### src/rtl/id_ex_stage_if.sv
// Decode-to-ID/EX handshake: the offered instruction, its PC and register-file read data.
// The master side is decode; the slave side is the ID/EX pipeline register.
interface id_ex_stage_if #(
    parameter int unsigned DATA_WIDTH = 32,
    parameter int unsigned INST_WIDTH = 32
) ();
    logic                  id_valid;
    logic                  id_ready;
    logic [INST_WIDTH-1:0] inst;
    logic [DATA_WIDTH-1:0] inst_addr;
    logic [DATA_WIDTH-1:0] rs1_rdata;
    logic [DATA_WIDTH-1:0] rs2_rdata;

    modport master (
        output id_valid,
        output inst,
        output inst_addr,
        output rs1_rdata,
        output rs2_rdata,
        input  id_ready
    );

    modport slave (
        input  id_valid,
        input  inst,
        input  inst_addr,
        input  rs1_rdata,
        input  rs2_rdata,
        output id_ready
    );
endinterface

### src/rtl/id_ex_stage.sv
// ID/EX pipeline register: resolves operands by EX/WB forwarding at capture time and
// inserts bubbles on load-use hazards, holds on downstream stall and clears on flush.
module id_ex_stage #(
    parameter int unsigned          DATA_WIDTH = 32,
    parameter int unsigned          INST_WIDTH = 32,
    parameter logic [INST_WIDTH-1:0] NOP_INST  = INST_WIDTH'(32'h0000_0013)
) (
    input  logic                  clk_i,
    input  logic                  rst_i,
    id_ex_stage_if.slave          id_bus,
    input  logic                  ex_reg_we_i,
    input  logic [4:0]            ex_reg_waddr_i,
    input  logic [DATA_WIDTH-1:0] ex_reg_wdata_i,
    input  logic                  ex_is_load_i,
    input  logic                  wb_reg_we_i,
    input  logic [4:0]            wb_reg_waddr_i,
    input  logic [DATA_WIDTH-1:0] wb_reg_wdata_i,
    input  logic                  ex_stall_i,
    input  logic                  flush_i,
    output logic                  valid_o,
    output logic [INST_WIDTH-1:0] inst_o,
    output logic [DATA_WIDTH-1:0] inst_addr_o,
    output logic [DATA_WIDTH-1:0] op1_o,
    output logic [DATA_WIDTH-1:0] op2_o,
    output logic [DATA_WIDTH-1:0] rs2_data_o
);
    localparam int unsigned REG_ADDR_W = 5;
    localparam int unsigned IMM_W      = 12;

    localparam logic [6:0] OPC_LUI    = 7'b0110111;
    localparam logic [6:0] OPC_AUIPC  = 7'b0010111;
    localparam logic [6:0] OPC_JAL    = 7'b1101111;
    localparam logic [6:0] OPC_JALR   = 7'b1100111;
    localparam logic [6:0] OPC_OP     = 7'b0110011;
    localparam logic [6:0] OPC_OP_IMM = 7'b0010011;
    localparam logic [6:0] OPC_LOAD   = 7'b0000011;
    localparam logic [6:0] OPC_STORE  = 7'b0100011;
    localparam logic [6:0] OPC_BRANCH = 7'b1100011;

    logic [6:0]            opcode;
    logic [REG_ADDR_W-1:0] rs1_addr;
    logic [REG_ADDR_W-1:0] rs2_addr;
    logic                  rs1_used;
    logic                  rs2_used;
    logic [DATA_WIDTH-1:0] imm_sext;
    logic [DATA_WIDTH-1:0] rs1_res;
    logic [DATA_WIDTH-1:0] rs2_res;
    logic [DATA_WIDTH-1:0] op2_sel;
    logic                  load_use_c;

    logic                  valid_q, valid_d;
    logic [INST_WIDTH-1:0] inst_q, inst_d;
    logic [DATA_WIDTH-1:0] inst_addr_q, inst_addr_d;
    logic [DATA_WIDTH-1:0] op1_q, op1_d;
    logic [DATA_WIDTH-1:0] op2_q, op2_d;
    logic [DATA_WIDTH-1:0] rs2_data_q, rs2_data_d;

    // EX result beats WB result; x0 is hardwired to zero.
    function automatic logic [DATA_WIDTH-1:0] resolve(
        input logic [REG_ADDR_W-1:0] addr,
        input logic [DATA_WIDTH-1:0] rdata,
        input logic                  ex_we,
        input logic [REG_ADDR_W-1:0] ex_addr,
        input logic [DATA_WIDTH-1:0] ex_data,
        input logic                  wb_we,
        input logic [REG_ADDR_W-1:0] wb_addr,
        input logic [DATA_WIDTH-1:0] wb_data
    );
        logic [DATA_WIDTH-1:0] res;
        if (addr == '0) begin
            res = '0;
        end else if (ex_we && (ex_addr == addr)) begin
            res = ex_data;
        end else if (wb_we && (wb_addr == addr)) begin
            res = wb_data;
        end else begin
            res = rdata;
        end
        return res;
    endfunction

    // Source decode, operand resolution and hazard detection.
    always_comb begin
        opcode   = id_bus.inst[6:0];
        rs1_addr = id_bus.inst[19:15];
        rs2_addr = id_bus.inst[24:20];
        rs1_used = !(opcode inside {OPC_LUI, OPC_AUIPC, OPC_JAL});
        rs2_used = opcode inside {OPC_OP, OPC_STORE, OPC_BRANCH};
        imm_sext = {{(DATA_WIDTH-IMM_W){id_bus.inst[31]}}, id_bus.inst[31:20]};

        rs1_res = resolve(rs1_addr, id_bus.rs1_rdata,
                          ex_reg_we_i, ex_reg_waddr_i, ex_reg_wdata_i,
                          wb_reg_we_i, wb_reg_waddr_i, wb_reg_wdata_i);
        rs2_res = resolve(rs2_addr, id_bus.rs2_rdata,
                          ex_reg_we_i, ex_reg_waddr_i, ex_reg_wdata_i,
                          wb_reg_we_i, wb_reg_waddr_i, wb_reg_wdata_i);

        op2_sel = '0;
        if (rs2_used) begin
            op2_sel = rs2_res;
        end else if (opcode inside {OPC_OP_IMM, OPC_LOAD, OPC_JALR}) begin
            op2_sel = imm_sext;
        end

        load_use_c = id_bus.id_valid & ex_is_load_i & ex_reg_we_i & (ex_reg_waddr_i != '0) &
                     ((rs1_used & (ex_reg_waddr_i == rs1_addr)) |
                      (rs2_used & (ex_reg_waddr_i == rs2_addr)));
    end

    assign id_bus.id_ready = ~ex_stall_i & ~load_use_c & ~flush_i;

    // Next-state selection: flush > stall (hold) > load-use bubble > capture > bubble.
    always_comb begin
        valid_d     = valid_q;
        inst_d      = inst_q;
        inst_addr_d = inst_addr_q;
        op1_d       = op1_q;
        op2_d       = op2_q;
        rs2_data_d  = rs2_data_q;

        if (flush_i || (!ex_stall_i && (load_use_c || !id_bus.id_valid))) begin
            valid_d     = 1'b0;
            inst_d      = NOP_INST;
            inst_addr_d = '0;
            op1_d       = '0;
            op2_d       = '0;
            rs2_data_d  = '0;
        end else if (!ex_stall_i) begin
            valid_d     = 1'b1;
            inst_d      = id_bus.inst;
            inst_addr_d = id_bus.inst_addr;
            op1_d       = rs1_res;
            op2_d       = op2_sel;
            rs2_data_d  = rs2_res;
        end
    end

    always_ff @(posedge clk_i) begin
        if (rst_i) begin
            valid_q     <= 1'b0;
            inst_q      <= NOP_INST;
            inst_addr_q <= '0;
            op1_q       <= '0;
            op2_q       <= '0;
            rs2_data_q  <= '0;
        end else begin
            valid_q     <= valid_d;
            inst_q      <= inst_d;
            inst_addr_q <= inst_addr_d;
            op1_q       <= op1_d;
            op2_q       <= op2_d;
            rs2_data_q  <= rs2_data_d;
        end
    end

    assign valid_o     = valid_q;
    assign inst_o      = inst_q;
    assign inst_addr_o = inst_addr_q;
    assign op1_o       = op1_q;
    assign op2_o       = op2_q;
    assign rs2_data_o  = rs2_data_q;
endmodule

### src/flat_wrapper.sv
// flat-port wrapper written by rule: the top's interface ports become plain ports
module id_ex_stage_flat 
#(
    parameter int unsigned          DATA_WIDTH = 32,
    parameter int unsigned          INST_WIDTH = 32,
    parameter logic [INST_WIDTH-1:0] NOP_INST  = INST_WIDTH'(32'h0000_0013)
)
  (clk_i, rst_i, ex_reg_we_i, ex_reg_waddr_i, ex_reg_wdata_i, ex_is_load_i, wb_reg_we_i, wb_reg_waddr_i, wb_reg_wdata_i, ex_stall_i, flush_i, valid_o, inst_o, inst_addr_o, op1_o, op2_o, rs2_data_o, id_bus_id_valid, id_bus_inst, id_bus_inst_addr, id_bus_rs1_rdata, id_bus_rs2_rdata, id_bus_id_ready);
  id_ex_stage_if #(.DATA_WIDTH(DATA_WIDTH), .INST_WIDTH(INST_WIDTH)) id_bus_i ();
  input  logic clk_i;
  input  logic rst_i;
  input  logic ex_reg_we_i;
  input  logic [4:0] ex_reg_waddr_i;
  input  logic [DATA_WIDTH-1:0] ex_reg_wdata_i;
  input  logic ex_is_load_i;
  input  logic wb_reg_we_i;
  input  logic [4:0] wb_reg_waddr_i;
  input  logic [DATA_WIDTH-1:0] wb_reg_wdata_i;
  input  logic ex_stall_i;
  input  logic flush_i;
  output logic valid_o;
  output logic [INST_WIDTH-1:0] inst_o;
  output logic [DATA_WIDTH-1:0] inst_addr_o;
  output logic [DATA_WIDTH-1:0] op1_o;
  output logic [DATA_WIDTH-1:0] op2_o;
  output logic [DATA_WIDTH-1:0] rs2_data_o;
  input wire logic [$bits(id_bus_i.id_valid)-1:0] id_bus_id_valid;
  input wire logic [$bits(id_bus_i.inst)-1:0] id_bus_inst;
  input wire logic [$bits(id_bus_i.inst_addr)-1:0] id_bus_inst_addr;
  input wire logic [$bits(id_bus_i.rs1_rdata)-1:0] id_bus_rs1_rdata;
  input wire logic [$bits(id_bus_i.rs2_rdata)-1:0] id_bus_rs2_rdata;
  output wire logic [$bits(id_bus_i.id_ready)-1:0] id_bus_id_ready;
  assign id_bus_i.id_valid = id_bus_id_valid;
  assign id_bus_i.inst = id_bus_inst;
  assign id_bus_i.inst_addr = id_bus_inst_addr;
  assign id_bus_i.rs1_rdata = id_bus_rs1_rdata;
  assign id_bus_i.rs2_rdata = id_bus_rs2_rdata;
  assign id_bus_id_ready = id_bus_i.id_ready;
  id_ex_stage #(.DATA_WIDTH(DATA_WIDTH), .INST_WIDTH(INST_WIDTH), .NOP_INST(NOP_INST)) u_core (.clk_i(clk_i), .rst_i(rst_i), .id_bus(id_bus_i), .ex_reg_we_i(ex_reg_we_i), .ex_reg_waddr_i(ex_reg_waddr_i), .ex_reg_wdata_i(ex_reg_wdata_i), .ex_is_load_i(ex_is_load_i), .wb_reg_we_i(wb_reg_we_i), .wb_reg_waddr_i(wb_reg_waddr_i), .wb_reg_wdata_i(wb_reg_wdata_i), .ex_stall_i(ex_stall_i), .flush_i(flush_i), .valid_o(valid_o), .inst_o(inst_o), .inst_addr_o(inst_addr_o), .op1_o(op1_o), .op2_o(op2_o), .rs2_data_o(rs2_data_o));
endmodule
### config.mk
export PLATFORM = asap7
export DESIGN_NAME = id_ex_stage_flat
export DESIGN_NICKNAME = d
export VERILOG_FILES = /design/src/rtl/id_ex_stage_if.sv /design/src/rtl/id_ex_stage.sv /design/src/flat_wrapper.sv
export SDC_FILE = /design/constraint.sdc
export NUM_CORES = 1
export LEC_CHECK = 0
export ABC_AREA = 1
export BUFFER_PORTS_ARGS = -buffer_cell BUFx3_ASAP7_75t_R
export CAP_MARGIN = 10
export CELL_PAD_IN_SITES_DETAIL_PLACEMENT = 2
export CELL_PAD_IN_SITES_GLOBAL_PLACEMENT = 2
export CORE_MARGIN = 2
export CORE_UTILIZATION = 30
export CORNER = TC
export DETAILED_ROUTE_END_ITERATION = 7
export GPL_TIMING_DRIVEN = 0
export PLACE_DENSITY = 0.9
export RECOVER_POWER = 50
export SLEW_MARGIN = 10
export SYNTH_ARGS = -nofsm -noshare
export SYNTH_HDL_FRONTEND = slang
export SYNTH_SLANG_ARGS = --single-unit
### constraint.sdc
# times in ps, capacitances in fF
create_clock -name clk_i -period 310 [get_ports clk_i]
set_input_delay 46.5 -clock clk_i [delete_from_list [all_inputs] [get_ports clk_i]]
set_output_delay 46.5 -clock clk_i [all_outputs]
set_load 5 [all_outputs]
Word-level counts from Yosys, hierarchy flattened
Index checks and enable logic that the tools add are counted.
{"block": "totals", "register_bits": 161, "latchBits": 0, "ramBits": 0, "mem_bits_ro": 0, "in_bits": 210, "output_inout_bits": 162, "word_cells": 56, "memories": 0}
{"block": "classes", "addsub": 0, "mul": 0, "div_mod_pow": 0, "magnitude_cmp": 0, "n_eq_ne": 13, "shifts": 0, "n_mux": 8, "bitwise_logic": 12, "n_reduce_logical": 17}
{"operator": "$mux 32", "count": 8}
{"operator": "$eq 7x6->1 const B", "count": 3}
{"operator": "$eq 7x7->1 const B", "count": 3}
{"operator": "$eq 5x5->1", "count": 4}
{"operator": "$eq 7x5->1 const B", "count": 2}
{"operator": "$logic_not 5->1", "count": 2}
{"operator": "$reduce_bool 3->1", "count": 3}
{"operator": "$and 1x1->1", "count": 8}
{"operator": "$eq 7x2->1 const B", "count": 1}
{"operator": "$logic_and 1x1->1", "count": 5}
{"operator": "$reduce_bool 5->1", "count": 1}
{"operator": "$logic_not 1->1", "count": 3}
{"operator": "$not 1->1", "count": 3}
{"operator": "$logic_or 1x1->1", "count": 2}
{"operator": "$reduce_or 2->1", "count": 1}
{"operator": "$or 1x1->1", "count": 1}

Depth between registers and ports, before layout
Gate-level depths: netlist (run 1).
{"block": "depth", "word_depth": 10, "depth_mapped": 10, "mapped_depth_nobuf": 8}

Worst setup path after synthesis (run 1)
Ideal clock, no wire load.
{"block": "synth_timing", "path_kind": "input to register", "from": "input port id_bus_inst[24]", "to": "register u_core.inst_addr_q[0], in the netlist u_core.inst_addr_o[0]", "setup_ps": 20.1, "t_arrival_ps": 288.9, "required_ps": 289.9, "setup_slack_ps": 1.0, "path_stages": 10, "n_path_buf": 3, "path_cell_list": "BUFx3 > XOR2x2 > NOR3x1 > NAND3x1 > AOI21x1 > OAI21x1 > NAND2x2 > BUFx12f > BUFx12f > NOR2x2"}
{"block": "synth_between", "elab_chain_len": 8}
{"element": "start, declared", "line_no": "flat_wrapper.sv:28", "rtl": "input wire logic [$bits(id_bus_i.inst)-1:0] id_bus_inst;"}
{"element": "$eq 5x5->1", "line_no": "id_ex_stage.sv:107", "rtl": "(rs2_used & (ex_reg_waddr_i == rs2_addr)));"}
{"element": "$and 1x1->1", "line_no": "id_ex_stage.sv:107"}
{"element": "$or 1x1->1", "line_no": "id_ex_stage.sv:106", "rtl": "((rs1_used & (ex_reg_waddr_i == rs1_addr)) |"}
{"element": "$and 1x1->1", "line_no": "id_ex_stage.sv:105", "rtl": "load_use_c = id_bus.id_valid & ex_is_load_i & ex_reg_we_i & (ex_reg_waddr_i != '0) &"}
{"element": "$logic_or 1x1->1", "line_no": "id_ex_stage.sv:121", "rtl": "if (flush_i || (!ex_stall_i && (load_use_c || !id_bus.id_valid))) begin"}
{"element": "$logic_and 1x1->1", "line_no": "id_ex_stage.sv:121"}
{"element": "$logic_or 1x1->1", "line_no": "id_ex_stage.sv:121"}
{"element": "$reduce_or 2->1 (no source line)"}
{"element": "end signal, assigned", "line_no": "id_ex_stage.sv:149", "rtl": "inst_addr_q <= inst_addr_d;"}
{"element": "end, declared", "line_no": "id_ex_stage.sv:53", "rtl": "logic [DATA_WIDTH-1:0] inst_addr_q, inst_addr_d;"}
No other way between the ends.
A chain may end at the register's enable or synchronous reset.

Worst setup path in the final report (run 1)
{"block": "layout_timing", "from": "input port id_bus_inst[6]", "to": "register u_core.op1_q[26], in the netlist u_core.op1_o[26]"}
{"block": "layout_between", "elab_chain_len": 10, "word_cells_on_any_way": 17, "classes_between": "eq/ne (6); bitwise (4); reduce/logical (7)"}
{"element": "$eq 7x6->1, or another cell as far along", "line_no": "id_ex_stage.sv:87", "rtl": "rs1_used = !(opcode inside {OPC_LUI, OPC_AUIPC, OPC_JAL});"}
{"element": "$reduce_bool 3->1", "line_no": "id_ex_stage.sv:87"}
{"element": "$logic_not 1->1", "line_no": "id_ex_stage.sv:87"}
{"element": "$and 1x1->1", "line_no": "id_ex_stage.sv:106"}
{"element": "$or 1x1->1 *", "line_no": "id_ex_stage.sv:106"}
{"element": "$and 1x1->1 *", "line_no": "id_ex_stage.sv:105"}
{"element": "$logic_or 1x1->1 *", "line_no": "id_ex_stage.sv:121"}
{"element": "$logic_and 1x1->1 *", "line_no": "id_ex_stage.sv:121"}
{"element": "$logic_or 1x1->1 *", "line_no": "id_ex_stage.sv:121"}
{"element": "$reduce_or 2->1 (no source line) *"}
{"element": "end signal, assigned", "line_no": "id_ex_stage.sv:150", "rtl": "op1_q <= op1_d;"}
{"element": "end, declared", "line_no": "id_ex_stage.sv:54", "rtl": "logic [DATA_WIDTH-1:0] op1_q, op1_d;"}
Mark *: on every way between the ends. The rest lies on a longest branch, timed or not.

==> impl_metrics.toml, run 1 <==
[status]
status = "completed"

[synth]
syn_nets = 1611
postSynthAreaPerCell_sq_um = 0.118
yosysWarningCount = 1
synth_cells = 1401
synth-seq-cells = 161
synthesis.area_sq_um = 166
seq_area_frac_synth_pct = 28.3
synth.distinct_cells = 25

[pwr]
p_sw_mw = 0.621
cellPowerDensity_nw_per_um2 = 8970
p_leak_nw = 190
p_comb_share_pct = 24.1
peakVddDrop_mv = 3.19
totalPowerFinal_mw = 1.91
p_sw_share_pct = 32.5
seqPwrFrac_pct = 34.0
intPower_mw = 1.29
p_clk_share_pct = 41.9

[floorplan]
fp.dieArea_sq_um = 756
start_util_pct = 30.4
rows = 86
die_h_um = 27.5
io_pins = 372
chipWidth_um = 27.5
core_sq_um = 544

[placement]
place_inst = 1941
placed_area_sq_um = 203
portBuffers = 368
gp_congestion = 0.565
hpwlAfterDp_um = 5040

[final_layout]
instances_no_fill = 2017
drive_above_1_share_pct = 38.2
nets = 2042
diodes = 0
final_util_pct = 39.2
syn2layout_area_growth_pct = 28.7
final_area_sq_um = 213
fill_cells = 3379

[clock_tree]
cts_setup_buffers = 0
cts_tree = "done"
cts-htree-levels = 4
clk_path_buf_depth = 2
cts-root-buf = "BUFx8"
clkTransAtPathRegs_ps = 15
clock_latency_ps = 82
cts_buffers = 17
cts_resized = 0
numClockSinks = 161

[critical_path]
worstPathArrival_ps = 358
required_ps = 370
worstSetupStartpointType = "input pin"
crit_type = "in2reg"
worstPathMaxFanout = 10
cp-end-kind = "flop"

[sta]
hold_viol = 0
slew_headroom_pct = 68.1
whs_ps = 5.90
fin_crit_sh_pct = 95.9
setup_viol = 0
min_period_ps = 297
rsz0062_at_grt = "false"
fmax_mhz = 3360
tightest_slew_ps = 102
finClkSkew_ps = 0
maxSlewViolCount = 0

[routing]
num_vias = 13500
wl_m2_um = 2270
drc = 0
wl_m3_um = 2870
m4_length_um = 729
drt_first_pass_iters = 4
ant_nets = 0
routedWlPerCell_um = 3.09
drt-initial-drc-count = 177
drt_wl_total_um = 6230
vias_per_cell = 6.70

[worst_hold_path]
hold_class = "in2reg"

[grt]
track_usage_pct = 9.83
grt_max_degree = 18
grt_pass1_vias = 13600
overflow = 0
grt_pass1_wl_um = 8900

[flow_run]
cap_violations = 0
cell type report:
cell class | count | area, sq um | share of cell area (%)
plain buffers | 97 | 9.68 | 4.54
clock buffers | 20 | 6.39 | 3.00
well taps | 172 | 5.02 | 2.35
inverters | 269 | 11.8 | 5.52
multi-input cells | 874 | 97.3 | 45.6
clock inverters | 12 | 2.52 | 1.18
flip-flops and latches | 161 | 46.9 | 22.0
repair buffers | 412 | 33.6 | 15.8
power groups by stage:
stage	clock (mW)	combinational (mW)	sequential, mW
CTS	0.813	0.467	0.650
detailed placement	0	0.455	0.668
finish	0.802	0.461	0.650
floorplan	0	0.311	0.666
global route	0.831	0.480	0.649
global placement	0	0.448	0.668
path summary, 6_finish.rpt:
| check | start | to | slack, ps | depth (start not counted) |
|---|---|---|---|---|
| max | id_bus_inst[6] | u_core.op1_o[26] | 13 | 11 |
| min | id_bus_inst[4] | u_core.inst_o[4] | 6 | 4 |
| min reg2reg | u_core.inst_o[4] | u_core.inst_o[4] | 71 | 2 |
| max reg2reg | u_core.op2_o[11] | u_core.op2_o[11] | 174 | 5 |
state kept, by name, summed over array words and instances, names as in the netlist:
signal	flops
u_core.op2_o	32
u_core.rs2_data_o	32
u_core.inst_addr_o	32
u_core.valid_o	1
u_core.op1_o	32
u_core.inst_o	32
synthesized netlist by cell type:
| cell type | instances | area (sq um) |
|---|---|---|
| OA21x2 | 13 | 1.33 |
| NOR2x1 | 227 | 19.9 |
| AND3x1 | 37 | 3.24 |
| INVx1 | 269 | 11.8 |
| NOR3x1 | 3 | 0.481 |
| AND4x1 | 1 | 0.102 |
| BUFx3 | 5 | 0.437 |
| OR5x1 | 1 | 0.117 |
| NAND2x1 | 52 | 4.55 |
| NAND3x1 | 39 | 6.25 |
| BUFx6f | 1 | 0.146 |
| XOR2x2 | 10 | 1.60 |
| XNOR2x2 | 16 | 2.57 |
| AOI21x1 | 161 | 18.8 |
| BUFx2 | 78 | 5.69 |
| OAI21x1 | 132 | 15.4 |
| OR3x1 | 3 | 0.262 |
| NAND2x2 | 1 | 0.146 |
| AO21x1 | 53 | 4.64 |
| DFFHQNx1 | 161 | 46.9 |
| NOR2x2 | 120 | 17.5 |
| OR2x2 | 1 | 0.0875 |
| AND2x2 | 3 | 0.262 |
| OR4x1 | 1 | 0.102 |
| BUFx12f | 13 | 3.41 |
routing by layer:
| metal | up-vias | share of wire, % | global-route usage (%) |
|---|---|---|---|
| M4 | 231 | 12 | 5.86 |
| M7 | - | 0 | 0 |
| M6 | 4 | 0 | 0 |
| M1 | 5158 | - | - |
| M3 | 757 | 46 | 19.2 |
| M2 | 7363 | 36 | 19.4 |
| M5 | 8 | 5.8 | 3.76 |
worst max-delay path: stages:
cell     delay (ps)
BUFx2            14
BUFx3            20
AO21x1           22
NOR2x1           35
NAND3x1          38
AOI21x1          23
OAI21x1          39
NAND2x2          28
BUFx6f           32
BUFx12f          28
NOR2x2           13
through the flow:
step / setup TNS, ps / setup WS, ps
finish: 0 / 12.7
floorplan: 0 / 0.957
detailed placement: -9732 / -70.8
global placement: -9793 / -71.8
CTS: 0 / 11.8
global route: 0 / 2.36
cells by family after synthesis:
family	after synthesis	synth area share, %
AOI/OAI and AO/OA	359	24.2
DFF	161	28.3
buffers and inverters	366	12.9
xor gates and xnor gates	26	2.52
and+or+nand+nor	489	32.0
repair_timing:
item	CTS	global route
endpoints found under the setup margin	0	0
hold endpoints to repair	44	0
hold buffers	44	0
cells in the final DEF (no fill, tap or decap), types with 4 or more instances in the layout:
cell          instances
INVx1               269
BUFx3               250
BUFx2               245
NOR2x1              227
AOI21x1             161
DFFHQNx1            161
OAI21x1             132
NOR2x2              120
AO21x1               53
NAND2x1              52
NAND3x1              39
AND3x1               37
XNOR2x2              16
BUFx16f              16
OA21x2               13
BUFx12f              13
XOR2x2               10
CKINVDCx5p33          4
No activity file was read; power rests on OpenSTA's default activity.
==> run 2, diff against run 1 <==
--- a/config.mk
+++ b/config.mk
@@ -8,16 +8,15 @@
 export ABC_AREA = 1
 export BUFFER_PORTS_ARGS = -buffer_cell BUFx3_ASAP7_75t_R
 export CAP_MARGIN = 10
-export CELL_PAD_IN_SITES_DETAIL_PLACEMENT = 2
-export CELL_PAD_IN_SITES_GLOBAL_PLACEMENT = 2
 export CORE_MARGIN = 2
-export CORE_UTILIZATION = 30
+export CORE_UTILIZATION = 35
 export CORNER = TC
+export CTS_CLUSTER_SIZE = 24
 export DETAILED_ROUTE_END_ITERATION = 7
 export GPL_TIMING_DRIVEN = 0
-export PLACE_DENSITY = 0.9
+export PLACE_DENSITY = 0.71
 export RECOVER_POWER = 50
-export SLEW_MARGIN = 10
+export SLEW_MARGIN = 5
 export SYNTH_ARGS = -nofsm -noshare
 export SYNTH_HDL_FRONTEND = slang
 export SYNTH_SLANG_ARGS = --single-unit
==> run 2 against run 1 <==
Critical path depth unchanged; wire length down 16%; critical endpoint unchanged; design area down 0.65%; register-to-register slack about the same; core utilization up 6.7 points.
==> impl_metrics.toml, run 2 (same netlist as run 1, synthesis figures left out) <==
[grt]
track_usage_pct = 9.34
grt_max_degree = 17
grt_pass1_wl_um = 7610
grt_pass1_vias = 12400
overflow = 0

[placement]
placed_area_sq_um = 202
portBuffers = 368
hpwlAfterDp_um = 4390
gp_congestion = 0.574

[pwr]
cellPowerDensity_nw_per_um2 = 8740
p_sw_share_pct = 31.5
p_comb_share_pct = 24.3
peakVddDrop_mv = 3.70
p_sw_mw = 0.583
intPower_mw = 1.27
p_clk_share_pct = 40.6
seqPwrFrac_pct = 35.1
p_leak_nw = 189
totalPowerFinal_mw = 1.85

[final_layout]
nets = 2041
final_cell_mix = "INVx1, BUFx2, BUFx3, NOR2x1"
drive_above_1_share_pct = 38.1
diodes = 0
fill_cells = 2355
syn2layout_area_growth_pct = 27.9
final_area_sq_um = 212
final_common_cell = "INVx1"

[clock_tree]
numClockSinks = 161
clkTransAtPathRegs_ps = 15
clock_latency_ps = 82
cts_resized = 0
cts_tree = "done"
cts-htree-levels = 4
cts_buffers = 17
hold_buffers = 43
cts-root-buf = "BUFx8"
clk_path_buf_depth = 2
cts_setup_buffers = 0

[sta]
fmax_mhz = 3360
fin_crit_sh_pct = 96.0
min_period_ps = 298
finClkSkew_ps = 0
rsz0062_at_grt = "false"
slew_headroom_pct = 64.3
hold_viol = 0
tightest_slew_ps = 114
setup_viol = 0
maxSlewViolCount = 0

[worst_hold_path]
holdPathStages = 4
hold_class = "in2reg"

[routing]
drt_wl_total_um = 5230
drc = 0
drt-initial-drc-count = 127
vias_per_cell = 6.58
wl_m3_um = 2200
ant_nets = 0
drt_first_pass_iters = 4
wl_m2_um = 1960
routedWlPerCell_um = 2.62
num_vias = 13200
m4_length_um = 740

[critical_path]
crit_type = "in2reg"
required_ps = 368
worstPathArrival_ps = 356
slowest_stage = "NAND3x1"
r2r_cells = 5
crit_family = "simple AND/OR/NAND/NOR gates"
worstPathMaxFanout = 10
slowest_delay_ps = 39
cp-end-kind = "flop"
cp_num_buf_inv = 4
path_cells = "BUFx2 > BUFx3 > AO21x1 > NOR2x1 > NAND3x1 > AOI21x1 > OAI21x1 > NAND2x2 > BUFx6f > BUFx12f > NOR2x2"
cp_num_cells = 11
worstSetupStartpointType = "input pin"

[floorplan]
io_pins = 372
start_util_pct = 35.9
die_h_um = 25.8
chipWidth_um = 25.8
rows = 79
core_sq_um = 462
fp.dieArea_sq_um = 663

[flow_run]
cap_violations = 0

[status]
status = "completed"
==> run 2: tightest hold or removal path, cell delays in order <==
cell and delay, ps:
BUFx3 16, NOR2x1 9, AO21x1 18, NOR2x2 11
==> run 2: path summary, 6_finish.rpt <==
check               startpoint                end  slack (ps)
max             id_bus_inst[4]   u_core.op1_o[26]          12
min             id_bus_inst[2]   u_core.inst_o[2]           5
max reg2reg    u_core.op2_o[3]    u_core.op2_o[3]         174
min reg2reg  u_core.inst_o[20]  u_core.inst_o[20]          72
==> run 2: power groups by stage <==
stage	clock network, mW	logic [mW]	registers (mW)
after floorplan	0	0.311	0.666
after global placement	0	0.445	0.668
after detailed placement	0	0.448	0.668
after CTS	0.762	0.459	0.650
after global routing	0.782	0.470	0.649
final	0.752	0.450	0.650
==> run 2: area by class of cell <==
cell class | count | area [sq um] | area share (%)
plain buffers | 97 | 9.68 | 4.57
clock buffers | 21 | 6.27 | 2.96
clock inverters | 10 | 1.90 | 0.895
inverters | 269 | 11.8 | 5.56
multi-input cells | 874 | 97.3 | 45.9
flip-flops and latches | 161 | 46.9 | 22.2
well taps | 158 | 4.61 | 2.18
repair buffers | 411 | 33.4 | 15.8
==> run 2: through the flow <==
stage | TNS (ps) | hold WS, ps | setup slack, ps | std cells | utilization (%)
final | 0 | 5.15 | 12.3 | 2001 | 45.9
after global routing | 0 | 2.48 | 2.14 | 2001 | 45.9
after CTS | 0 | 0.0896 | 16.2 | 2001 | 46.3
after detailed placement | -8929 | 70.2 | -64.5 | 1927 | 43.8
after global placement | -8829 | 70.8 | -64.8 | 1927 | 43.8
after floorplan | 0 | 68.0 | 0.957 | 1401 | -
==> run 2: layer usage <==
metal / track usage, % / part of all wire [%]
M7: 0 / 0
M6: 0 / 0
M5: 4.05 / 6.4
M4: 5.84 / 14
M3: 16.4 / 42
M2: 20.0 / 37
